**src/rtl/textmap_ctrl_if.sv**
```systemverilog
// Bus bundle for textmap_ctrl: CPU access port, engine command port and text map RAM port.
// The slave modport is the controller's view; master is the surrounding system.
interface textmap_ctrl_if #(
  parameter int TRAM_AW = 11,
  parameter int TRAM_DW = 32
);
  logic               cpu_req;
  logic               cpu_we;
  logic [TRAM_AW-1:0] cpu_addr;
  logic [TRAM_DW-1:0] cpu_wdata;
  logic               cpu_ack;
  logic [TRAM_DW-1:0] cpu_rdata;
  logic               cmd_valid;
  logic [1:0]         cmd_op;
  logic [7:0]         cmd_row;
  logic               cmd_ready;
  logic               busy;
  logic               done;
  logic [TRAM_AW-1:0] tram_addr;
  logic               tram_we;
  logic               tram_re;
  logic [TRAM_DW-1:0] tram_wdata;
  logic [TRAM_DW-1:0] tram_rdata;

  modport master (
    output cpu_req, cpu_we, cpu_addr, cpu_wdata, cmd_valid, cmd_op, cmd_row, tram_rdata,
    input  cpu_ack, cpu_rdata, cmd_ready, busy, done, tram_addr, tram_we, tram_re, tram_wdata
  );

  modport slave (
    input  cpu_req, cpu_we, cpu_addr, cpu_wdata, cmd_valid, cmd_op, cmd_row, tram_rdata,
    output cpu_ack, cpu_rdata, cmd_ready, busy, done, tram_addr, tram_we, tram_re, tram_wdata
  );
endinterface

```
**src/rtl/textmap_ctrl.sv**
```systemverilog
// Text map RAM controller: arbitrates one RAM port between CPU accesses and a clear/scroll engine.
// Define TEXTMAP_CPU_PRIORITY_EN to make the CPU win every contention (no fairness pointer).
module textmap_ctrl #(
  parameter int                 TRAM_AW    = 11,
  parameter int                 TRAM_DW    = 32,
  parameter int                 TEXT_W     = 84,
  parameter int                 TEXT_H     = 24,
  parameter logic [TRAM_DW-1:0] CLEAR_WORD = {TRAM_DW{1'b0}}
) (
  input  logic          clk_sys,
  input  logic          rst_sys_n,
  textmap_ctrl_if.slave bus
);

  localparam logic [TRAM_AW-1:0] LAST_ADDR = TRAM_AW'(TEXT_W * TEXT_H - 1);
  localparam logic [TRAM_AW-1:0] ROW_W     = TRAM_AW'(TEXT_W);
  localparam logic [TRAM_AW-1:0] ONE_A     = TRAM_AW'(1);

  typedef enum logic [2:0] {
    ST_IDLE = 3'd0,
    ST_CLR  = 3'd1,
    ST_SRD  = 3'd2,
    ST_SWT  = 3'd3,
    ST_SWR  = 3'd4,
    ST_DONE = 3'd5
  } state_t;

  state_t             state_r, state_s;
  logic [TRAM_AW-1:0] dst_r, dst_s, src_r, src_s, end_r, end_s;
  logic [TRAM_DW-1:0] hold_r, hold_s;
  logic [TRAM_AW-1:0] row_base_s;
  logic               cpu_ack_r, cpu_rd_r;
  logic [TRAM_DW-1:0] rdata_r;
  logic [TRAM_AW-1:0] addr_r;
  logic [TRAM_DW-1:0] wdata_r;
  logic               cpu_req_s, eng_req_s, eng_we_s, grant_cpu_s, grant_eng_s;
  logic [TRAM_AW-1:0] eng_addr_s;
  logic [TRAM_DW-1:0] eng_wdata_s;
`ifndef TEXTMAP_CPU_PRIORITY_EN
  logic               fair_cpu_r, fair_cpu_s;
`endif

  // Arbiter: CPU request is masked during its own ack cycle
  always_comb begin
    cpu_req_s = bus.cpu_req & ~cpu_ack_r;
    eng_req_s = (state_r == ST_CLR) | (state_r == ST_SRD) | (state_r == ST_SWR);
`ifdef TEXTMAP_CPU_PRIORITY_EN
    grant_cpu_s = cpu_req_s;
`else
    fair_cpu_s = fair_cpu_r;
    if (cpu_req_s && eng_req_s) begin
      grant_cpu_s = fair_cpu_r;
      fair_cpu_s  = ~fair_cpu_r;
    end else begin
      grant_cpu_s = cpu_req_s;
    end
`endif
    grant_eng_s = eng_req_s & ~grant_cpu_s;
  end

  // RAM port mux; address and write data hold their last value when nothing is granted
  always_comb begin
    eng_we_s    = (state_r != ST_SRD);
    eng_addr_s  = (state_r == ST_SRD) ? src_r : dst_r;
    eng_wdata_s = (state_r == ST_SWR) ? hold_r : CLEAR_WORD;
    bus.tram_we = grant_cpu_s ? bus.cpu_we  : (grant_eng_s & eng_we_s);
    bus.tram_re = grant_cpu_s ? ~bus.cpu_we : (grant_eng_s & ~eng_we_s);
    if (grant_cpu_s) begin
      bus.tram_addr = bus.cpu_addr;
    end else if (grant_eng_s) begin
      bus.tram_addr = eng_addr_s;
    end else begin
      bus.tram_addr = addr_r;
    end
    if (grant_cpu_s && bus.cpu_we) begin
      bus.tram_wdata = bus.cpu_wdata;
    end else if (grant_eng_s && eng_we_s) begin
      bus.tram_wdata = eng_wdata_s;
    end else begin
      bus.tram_wdata = wdata_r;
    end
    bus.cpu_ack   = cpu_ack_r;
    bus.cpu_rdata = cpu_rd_r ? bus.tram_rdata : rdata_r;
    bus.cmd_ready = (state_r == ST_IDLE);
    bus.busy      = (state_r != ST_IDLE);
    bus.done      = (state_r == ST_DONE);
  end

  // Engine next-state: dst walks the destination, src trails one row below while scrolling
  always_comb begin
    state_s    = state_r;
    dst_s      = dst_r;
    src_s      = src_r;
    end_s      = end_r;
    hold_s     = hold_r;
    row_base_s = TRAM_AW'(bus.cmd_row) * ROW_W;
    case (state_r)
      ST_IDLE: begin
        if (bus.cmd_valid) begin
          case (bus.cmd_op)
            2'd0: begin
              state_s = ST_CLR;
              dst_s   = {TRAM_AW{1'b0}};
              end_s   = LAST_ADDR;
            end
            2'd1: begin
              if (bus.cmd_row < 8'(TEXT_H)) begin
                state_s = ST_CLR;
                dst_s   = row_base_s;
                end_s   = row_base_s + ROW_W - ONE_A;
              end else begin
                state_s = ST_DONE;
              end
            end
            2'd2: begin
              state_s = ST_SRD;
              dst_s   = {TRAM_AW{1'b0}};
              src_s   = ROW_W;
            end
            default: state_s = ST_DONE;
          endcase
        end else begin
          state_s = ST_IDLE;
        end
      end
      ST_CLR: begin
        if (grant_eng_s) begin
          if (dst_r == end_r) begin
            state_s = ST_DONE;
          end else begin
            dst_s = dst_r + ONE_A;
          end
        end else begin
          state_s = ST_CLR;
        end
      end
      ST_SRD: begin
        if (grant_eng_s) begin
          state_s = ST_SWT;
        end else begin
          state_s = ST_SRD;
        end
      end
      ST_SWT: begin
        hold_s  = bus.tram_rdata;
        state_s = ST_SWR;
      end
      ST_SWR: begin
        if (grant_eng_s) begin
          dst_s = dst_r + ONE_A;
          src_s = src_r + ONE_A;
          if (src_r == LAST_ADDR) begin
            state_s = ST_CLR;
            end_s   = LAST_ADDR;
          end else begin
            state_s = ST_SRD;
          end
        end else begin
          state_s = ST_SWR;
        end
      end
      ST_DONE: state_s = ST_IDLE;
      default: state_s = ST_IDLE;
    endcase
  end

  // Engine state and counters
  always_ff @(posedge clk_sys or negedge rst_sys_n) begin
    if (!rst_sys_n) begin
      state_r <= ST_IDLE;
      dst_r   <= {TRAM_AW{1'b0}};
      src_r   <= {TRAM_AW{1'b0}};
      end_r   <= {TRAM_AW{1'b0}};
      hold_r  <= {TRAM_DW{1'b0}};
    end else begin
      state_r <= state_s;
      dst_r   <= dst_s;
      src_r   <= src_s;
      end_r   <= end_s;
      hold_r  <= hold_s;
    end
  end

  // CPU ack/read-data tracking and RAM port hold registers
  always_ff @(posedge clk_sys or negedge rst_sys_n) begin
    if (!rst_sys_n) begin
      cpu_ack_r <= 1'b0;
      cpu_rd_r  <= 1'b0;
      rdata_r   <= {TRAM_DW{1'b0}};
      addr_r    <= {TRAM_AW{1'b0}};
      wdata_r   <= {TRAM_DW{1'b0}};
    end else begin
      cpu_ack_r <= grant_cpu_s;
      cpu_rd_r  <= grant_cpu_s & ~bus.cpu_we;
      rdata_r   <= cpu_rd_r ? bus.tram_rdata : rdata_r;
      addr_r    <= bus.tram_addr;
      wdata_r   <= bus.tram_wdata;
    end
  end

`ifndef TEXTMAP_CPU_PRIORITY_EN
  // Fairness pointer: set means the CPU wins the next contention
  always_ff @(posedge clk_sys or negedge rst_sys_n) begin
    if (!rst_sys_n) begin
      fair_cpu_r <= 1'b1;
    end else begin
      fair_cpu_r <= fair_cpu_s;
    end
  end
`endif

endmodule

```
**src/flat_wrapper.sv**
```systemverilog
// flat-port wrapper written by rule: the top's interface ports become plain ports
module textmap_ctrl_flat 
#(
  parameter int                 TRAM_AW    = 11,
  parameter int                 TRAM_DW    = 32,
  parameter int                 TEXT_W     = 84,
  parameter int                 TEXT_H     = 24,
  parameter logic [TRAM_DW-1:0] CLEAR_WORD = {TRAM_DW{1'b0}}
)
  (clk_sys, rst_sys_n, bus_cpu_req, bus_cpu_we, bus_cpu_addr, bus_cpu_wdata, bus_cmd_valid, bus_cmd_op, bus_cmd_row, bus_tram_rdata, bus_cpu_ack, bus_cpu_rdata, bus_cmd_ready, bus_busy, bus_done, bus_tram_addr, bus_tram_we, bus_tram_re, bus_tram_wdata);
  textmap_ctrl_if #(.TRAM_AW(TRAM_AW), .TRAM_DW(TRAM_DW)) bus_i ();
  input  logic clk_sys;
  input  logic rst_sys_n;
  input wire logic [$bits(bus_i.cpu_req)-1:0] bus_cpu_req;
  input wire logic [$bits(bus_i.cpu_we)-1:0] bus_cpu_we;
  input wire logic [$bits(bus_i.cpu_addr)-1:0] bus_cpu_addr;
  input wire logic [$bits(bus_i.cpu_wdata)-1:0] bus_cpu_wdata;
  input wire logic [$bits(bus_i.cmd_valid)-1:0] bus_cmd_valid;
  input wire logic [$bits(bus_i.cmd_op)-1:0] bus_cmd_op;
  input wire logic [$bits(bus_i.cmd_row)-1:0] bus_cmd_row;
  input wire logic [$bits(bus_i.tram_rdata)-1:0] bus_tram_rdata;
  output wire logic [$bits(bus_i.cpu_ack)-1:0] bus_cpu_ack;
  output wire logic [$bits(bus_i.cpu_rdata)-1:0] bus_cpu_rdata;
  output wire logic [$bits(bus_i.cmd_ready)-1:0] bus_cmd_ready;
  output wire logic [$bits(bus_i.busy)-1:0] bus_busy;
  output wire logic [$bits(bus_i.done)-1:0] bus_done;
  output wire logic [$bits(bus_i.tram_addr)-1:0] bus_tram_addr;
  output wire logic [$bits(bus_i.tram_we)-1:0] bus_tram_we;
  output wire logic [$bits(bus_i.tram_re)-1:0] bus_tram_re;
  output wire logic [$bits(bus_i.tram_wdata)-1:0] bus_tram_wdata;
  assign bus_i.cpu_req = bus_cpu_req;
  assign bus_i.cpu_we = bus_cpu_we;
  assign bus_i.cpu_addr = bus_cpu_addr;
  assign bus_i.cpu_wdata = bus_cpu_wdata;
  assign bus_i.cmd_valid = bus_cmd_valid;
  assign bus_i.cmd_op = bus_cmd_op;
  assign bus_i.cmd_row = bus_cmd_row;
  assign bus_i.tram_rdata = bus_tram_rdata;
  assign bus_cpu_ack = bus_i.cpu_ack;
  assign bus_cpu_rdata = bus_i.cpu_rdata;
  assign bus_cmd_ready = bus_i.cmd_ready;
  assign bus_busy = bus_i.busy;
  assign bus_done = bus_i.done;
  assign bus_tram_addr = bus_i.tram_addr;
  assign bus_tram_we = bus_i.tram_we;
  assign bus_tram_re = bus_i.tram_re;
  assign bus_tram_wdata = bus_i.tram_wdata;
  textmap_ctrl #(.TRAM_AW(TRAM_AW), .TRAM_DW(TRAM_DW), .TEXT_W(TEXT_W), .TEXT_H(TEXT_H), .CLEAR_WORD(CLEAR_WORD)) u_core (.clk_sys(clk_sys), .rst_sys_n(rst_sys_n), .bus(bus_i));
endmodule
```
**config.mk**
```make
export PLATFORM = asap7
export DESIGN_NAME = textmap_ctrl_flat
export DESIGN_NICKNAME = d
export VERILOG_FILES = /design/src/rtl/textmap_ctrl_if.sv /design/src/rtl/textmap_ctrl.sv /design/src/flat_wrapper.sv
export SDC_FILE = /design/constraint.sdc
export NUM_CORES = 1
export LEC_CHECK = 0
export ABC_AREA = 1
export ABC_CLOCK_PERIOD_IN_PS = 1000
export BUFFER_PORTS_ARGS = -buffer_cell BUFx4_ASAP7_75t_R
export CELL_PAD_IN_SITES_DETAIL_PLACEMENT = 1
export CELL_PAD_IN_SITES_GLOBAL_PLACEMENT = 1
export CORE_UTILIZATION = 45
export CORNER = WC
export CTS_CLUSTER_SIZE = 20
export DETAILED_ROUTE_END_ITERATION = 10
export MAX_ROUTING_LAYER = M5
export PLACE_DENSITY_LB_ADDON = 0.1
export SLEW_MARGIN = 10
export SYNTH_ARGS = -nofsm -noshare
export SYNTH_HDL_FRONTEND = slang
export SYNTH_SLANG_ARGS = --single-unit
```
**constraint.sdc**
```tcl
# times in ps, capacitances in fF
create_clock -name clk_sys -period 1000 [get_ports clk_sys]
set_input_delay 150 -clock clk_sys [delete_from_list [all_inputs] [get_ports clk_sys]]
set_output_delay 150 -clock clk_sys [all_outputs]
set_load 2 [all_outputs]
```
==> results.cfg, run 1 <==
[outcome]
status = finished clean

[clock_tree]
cell_at_the_root_of_the_clock_tree = BUFx4
clock_sinks = 145
cts_inserted_buffers = 17
cts_post_setup_buffers_inserted = 0
cts_hold_repair.buffers = 0
htree_levels = 4
clk_pin_slew_ps = 28
clock_tree.buffer_depth = 2
clkLatencyLatePin_ps = 127
cts_tree = done
cts_resized = 0

[route]
viasPerCell = 6.65
dr_pass1_iterations = 4
antenna_left = 0
remaining_drc_errors = 0
route.final.wire_length_um = 2720
average_detailed_routed_wire_length_per_instance_um = 2.16
total_number_of_vias = 8359
drtIter0Drc = 106

[global_route]
grt_usage_pct = 12.8
globalRoute.totalOverflow = 0
first_global_vias = 8023
global_route_wire_length_before_repair_um = 4260
grt_start_max_net_pins = 75

[setup_path]
worstPathRequired_ps = 850
critical_path_endpoint_category = primary output
critical_path.startpoint_type = register
worst_r2r_path_depth = 10
regToRegStartpoint = u_core.state_r[1]
arrival_ps = 803
ff2ff_setup_slack_ps = 252
crit_fanout = 47
critical_path_class = reg2out
rr_endpoint = u_core.dst_r[9]

[synth]
synth-warning-count = 1
synthesized_area_per_cell_sq_um = 0.144
syn_inst = 824
synth-seq-cells = 145
synth.largest_area_cell = DFFASRHQNx1
ys_async_rst_share_pct = 100
yosysMostFrequentCell = DFFASRHQNx1
top_reg_cell_synth = DFFASRHQNx1
yosysSeqAreaShare_pct = 46.3
synth_common_cells = 145 x DFFASRHQNx1, 97 x NOR2x1, 92 x INVx1
synthDominantCellAreaShare_pct = 46.3
syn_area_sq_um = 119
netlist_top_cells_area = DFFASRHQNx1 46%, NOR2x1 7.1%, NAND2x1 5.7%
netlist-cell-type-count = 36

[placed_design]
dpl_cell_area_sq_um = 143
globalplace.congestion = 0.646
detailedPlace.worstSlack_ps = 108
placedCellCount = 1224
hpwl_um = 2010
port_buffers = 170

[layout]
multi_input_area_sq_um = 56.0
share_of_post_route_cells_with_drive_strength_above_1_pct = 29.2
final-seq-area_sq_um = 55.0
number_of_nets_in_the_layout = 1220
final_cell_area_sq_um = 150
finalNonFillerCells = 1257
flow.area_growth_from_synthesis_pct = 26.0
antenna-diode-count = 0
final_core_utilization_pct = 58.0
num-fill-cells = 1806

[sta]
report.final.slew_viol_count = 0
finalHoldViolations = 0
tightestPinTransition_ps = 246
unrepaired_setup_endpoints_after_global_routing = false
relSlewSlack_pct = 23.0
setup-violations-final = 0
f_max_mhz = 1050
layout_worst_path_cycle_share_pct = 95.3
finalHoldWorstSlack_ps = 24.8
final.setup_skew_ps = 9.45
setup_ws_final_ps = 47.3
post_route_setup_tns_ps = 0
period_needed_ps = 953

[power_and_ir_drop]
power.density_cell_area_nw_per_um2 = 5460
totalPowerFinal_mw = 0.818
p_leak_nw = 1460
max-vdd-ir-drop_mv = 1.94

[job]
max_cap_viol_count = 0

[floorplanning]
design.die.area_sq_um = 333
die_y_um = 18.2
initial_utilization_pct = 46.0
design.core.area_sq_um = 258
rows = 59
io-pin-count = 171
floorplan.die.width_um = 18.2

[worst_hold_path]
min-delay-path-class = in2async
==> cell usage in the layout (no fill, tap or decap), types with 4 or more instances in the layout <==
cell         instances
TIEHIx1            145
OA211x2              9
BUFx10              16
NOR2x1              97
AND3x1              64
BUFx4              170
BUFx5                4
AOI22x1              8
BUFx2                6
AND2x2              15
XOR2x2              26
AOI21x1             23
OA21x2              45
NAND2x2              5
INVx1               91
DFFASRHQNx1        145
FAx1                 4
OAI21x1             20
NOR3x1               6
OR3x1               37
NAND3x1             13
NAND2x1             78
XNOR2x2              9
AO21x1              62
INVx2                6
==> logic make-up after synthesis <==
| family | count (synthesis) | synth area share [%] |
|---|---|---|
| AOI/OAI and AO/OA | 178 | 15.8 |
| xor gates and xnor gates | 35 | 4.73 |
| adders and majority gates | 5 | 0.798 |
| buffers and inverters | 139 | 6.70 |
| DFF | 145 | 46.3 |
| other | 1 | 0.0368 |
| and+or+nand+nor | 321 | 25.6 |
==> area by class of cell <==
class / instances / share of cell area (%)
multi-input combinational: 540 / 37.4
sequential: 145 / 36.7
timing repair buffer: 180 / 12.2
tie: 145 / 4.24
inverter: 97 / 2.89
clock buffer: 18 / 2.30
tap: 118 / 2.30
clock inverter: 14 / 1.94
==> where the power goes <==
| group | internal (mW) | switching (mW) |
|---|---|---|
| registers | 0.217 | 0.0417 |
| clock network | 0.0645 | 0.0647 |
| logic | 0.210 | 0.218 |
| total | 0.492 | 0.325 |
==> routing by layer <==
metal,wire (um),global-route usage [%],vias up,share of wire (%)
M4,237,3.61,116,8.7
M3,1280,18.7,412,47
M7,0,-,-,0
M2,1080,22.9,4701,40
M5,118,3.43,0,4.3
M1,-,-,3130,-
M6,0,-,0,0
==> worst max-delay path by stage <==
stage	startpoint	to	slack [ps]	depth (start not counted)
finish	u_core.state_r[1]	bus_tram_addr[7]	47	10
global route	u_core.state_r[1]	bus_tram_addr[7]	11	10
CTS	u_core.state_r[1]	bus_tram_addr[7]	12	10
detailed placement	bus_cmd_row[2]	u_core.end_r[10]	108	15
global placement	bus_cmd_row[2]	u_core.end_r[10]	120	15
floorplan	bus_cmd_row[2]	u_core.end_r[10]	159	12
==> critical path, stage by stage (launching register included) <==
cell	delay, ps
DFFASRHQNx1	123
INVx1	56
NAND3x2	88
NAND3x2	34
AOI21x1	36
BUFx5	85
INVx2	64
OA211x2	77
AOI21x1	20
INVx1	24
BUFx4	46
==> flip-flops by register name, summed over array words and instances (netlist names) <==
signal              count
u_core.hold_r          32
u_core.rdata_r         32
u_core.wdata_r         32
u_core.addr_r          11
u_core.dst_r           11
u_core.src_r           11
u_core.end_r           10
u_core.state_r          3
u_core.bus.cpu_ack      1
u_core.cpu_rd_r         1
u_core.fair_cpu_r       1
(Power assumes the default switching activity.)
==> inputs of run 2 (changes only) <==
- CORE_ASPECT_RATIO: not set -> 0.75
==> results.cfg, run 2 (synthesis results as in run 1) <==
[route]
dr_pass1_iterations = 4
remaining_drc_errors = 0
route.final.wire_length_um = 2860
antenna_left = 0
total_number_of_vias = 8565
drtIter0Drc = 213
viasPerCell = 6.89
average_detailed_routed_wire_length_per_instance_um = 2.30

[layout]
reg_top3 = u_core.hold_r x32, u_core.rdata_r x32, u_core.wdata_r x32
num-fill-cells = 1843
number_of_nets_in_the_layout = 1223
share_of_post_route_cells_with_drive_strength_above_1_pct = 29.3
flow.area_growth_from_synthesis_pct = 25.1
antenna-diode-count = 0
layout_commonest_cell = BUFx4
most-common-layout-cells = 170 x BUFx4, 145 x DFFASRHQNx1, 145 x TIEHIx1, 97 x NOR2x1, 92 x INVx1

[clock_tree]
clock_sinks = 145
clock_tree.buffer_depth = 2
cts_inserted_buffers = 17
clkLatencyLatePin_ps = 125
cts_hold_repair.buffers = 0
cell_at_the_root_of_the_clock_tree = BUFx4
cts_tree = done
htree_levels = 4
clk_pin_slew_ps = 24

[sta]
tightestPinTransition_ps = 267
period_needed_ps = 918
finalHoldViolations = 0
f_max_mhz = 1090
final.setup_skew_ps = 8.54
report.final.slew_viol_count = 0
setup_ws_final_ps = 82.1
post_route_setup_tns_ps = 0
unrepaired_setup_endpoints_after_global_routing = false
layout_worst_path_cycle_share_pct = 91.8
setup-violations-final = 0
relSlewSlack_pct = 16.6

[global_route]
first_global_vias = 7799
global_route_wire_length_before_repair_um = 4340
grt_usage_pct = 13.5
globalRoute.totalOverflow = 0
grt_start_max_net_pins = 88

[placed_design]
globalplace.congestion = 0.630
detailedPlace.worstSlack_ps = 104
hpwl_um = 2120
port_buffers = 170

[setup_path]
crit_fanout = 25
regToRegStartpoint = u_core.state_r[1]
critical_path.startpoint_type = register
critical_path_class = reg2out
crit_path_start = u_core.state_r[2]
worstPathRequired_ps = 850
critical_path_endpoint_category = primary output
arrival_ps = 768

[floorplanning]
rows = 51
floorplan.die.width_um = 20.8
die_y_um = 16.1
io-pin-count = 171
design.core.area_sq_um = 257
design.die.area_sq_um = 334
initial_utilization_pct = 46.2

[power_and_ir_drop]
p_leak_nw = 1470
max-vdd-ir-drop_mv = 1.96
totalPowerFinal_mw = 0.829
power.density_cell_area_nw_per_um2 = 5580

[job]
max_cap_viol_count = 0

[worst_hold_path]
min-delay-path-class = in2async

[outcome]
status = finished clean
==> run 2: cell count changes in the layout (fill, tap and decap cells not counted), moves of 2 or more <==
cell          before  now
INVx8              2    0
BUFx8              0    6
BUFx2              6    8
BUFx6f             1    3
INVx3              0    3
BUFx5              4    2
BUFx10            16   18
CKINVDCx5p33       3    0
CKINVDCx6p67       2    0
INVx6              3    0
==> run 2: critical path: stages, from the launching register on <==
cell and delay [ps]:
DFFASRHQNx1 155, INVx2 44, NAND2x2 69, AO21x1 111, INVx2 114, AND3x1 50
OR3x1 50, BUFx4 45
==> run 2: layer usage <==
metal	wire, um	global-route usage, %	part of all wire [%]
M5	96	2.80	3.4
M7	0	-	0
M2	1260	27.2	44
M6	0	-	0
M3	1220	17.6	43
M4	283	3.87	9.9
==> run 2: metrics by stage <==
stage | util [%] | hold WS [ps] | instance area [sq um] | std cells
CTS | 57.6 | 54.9 | 148 | 1241
global placement | 55.5 | 77.4 | 143 | 1209
finish | 57.7 | 43.8 | 149 | 1244
detailed placement | 55.5 | 80.8 | 143 | 1209
floorplan | - | 83.3 | 125 | 968
global route | 57.7 | 43.8 | 149 | 1244
==> run 2: area by class of cell <==
type / count / area (sq um) / area share [%]
Multi-Input combinational cell: 540 / 56.0 / 37.7
Tie cell: 145 / 6.34 / 4.27
Inverter: 97 / 4.32 / 2.90
Clock inverter: 6 / 0.496 / 0.334
Sequential cell: 145 / 55.0 / 37.0
Tap cell: 102 / 2.97 / 2.00
Clock buffer: 26 / 4.90 / 3.30
Timing Repair Buffer: 183 / 18.6 / 12.5
==> run 2: power by group <==
group | internal, mW | leakage (nW) | switching, mW
logic | 0.212 | 1030 | 0.223
clock network | 0.0802 | 107 | 0.0528
registers | 0.218 | 341 | 0.0420
total | 0.510 | 1470 | 0.318
==> run 2: path summary, 6_finish.rpt <==
check | cells past startpoint | endpoint | slack (ps)
max | 7 | bus_tram_wdata[22] | 82
min | 1 | u_core.rdata_r[10] | 44
max reg2reg | 10 | u_core.dst_r[9] | 240
min reg2reg | 1 | u_core.wdata_r[4] | 80
max in group asynchronous | 2 | u_core.fair_cpu_r | 709
min in group clk_sys | 3 | u_core.addr_r[7] | 67
==> run 2: repair_timing <==
action / CTS / global route
setup buffers: 0 / 2
resized for setup: 0 / 0
endpoints found under the setup margin: 0 / 2
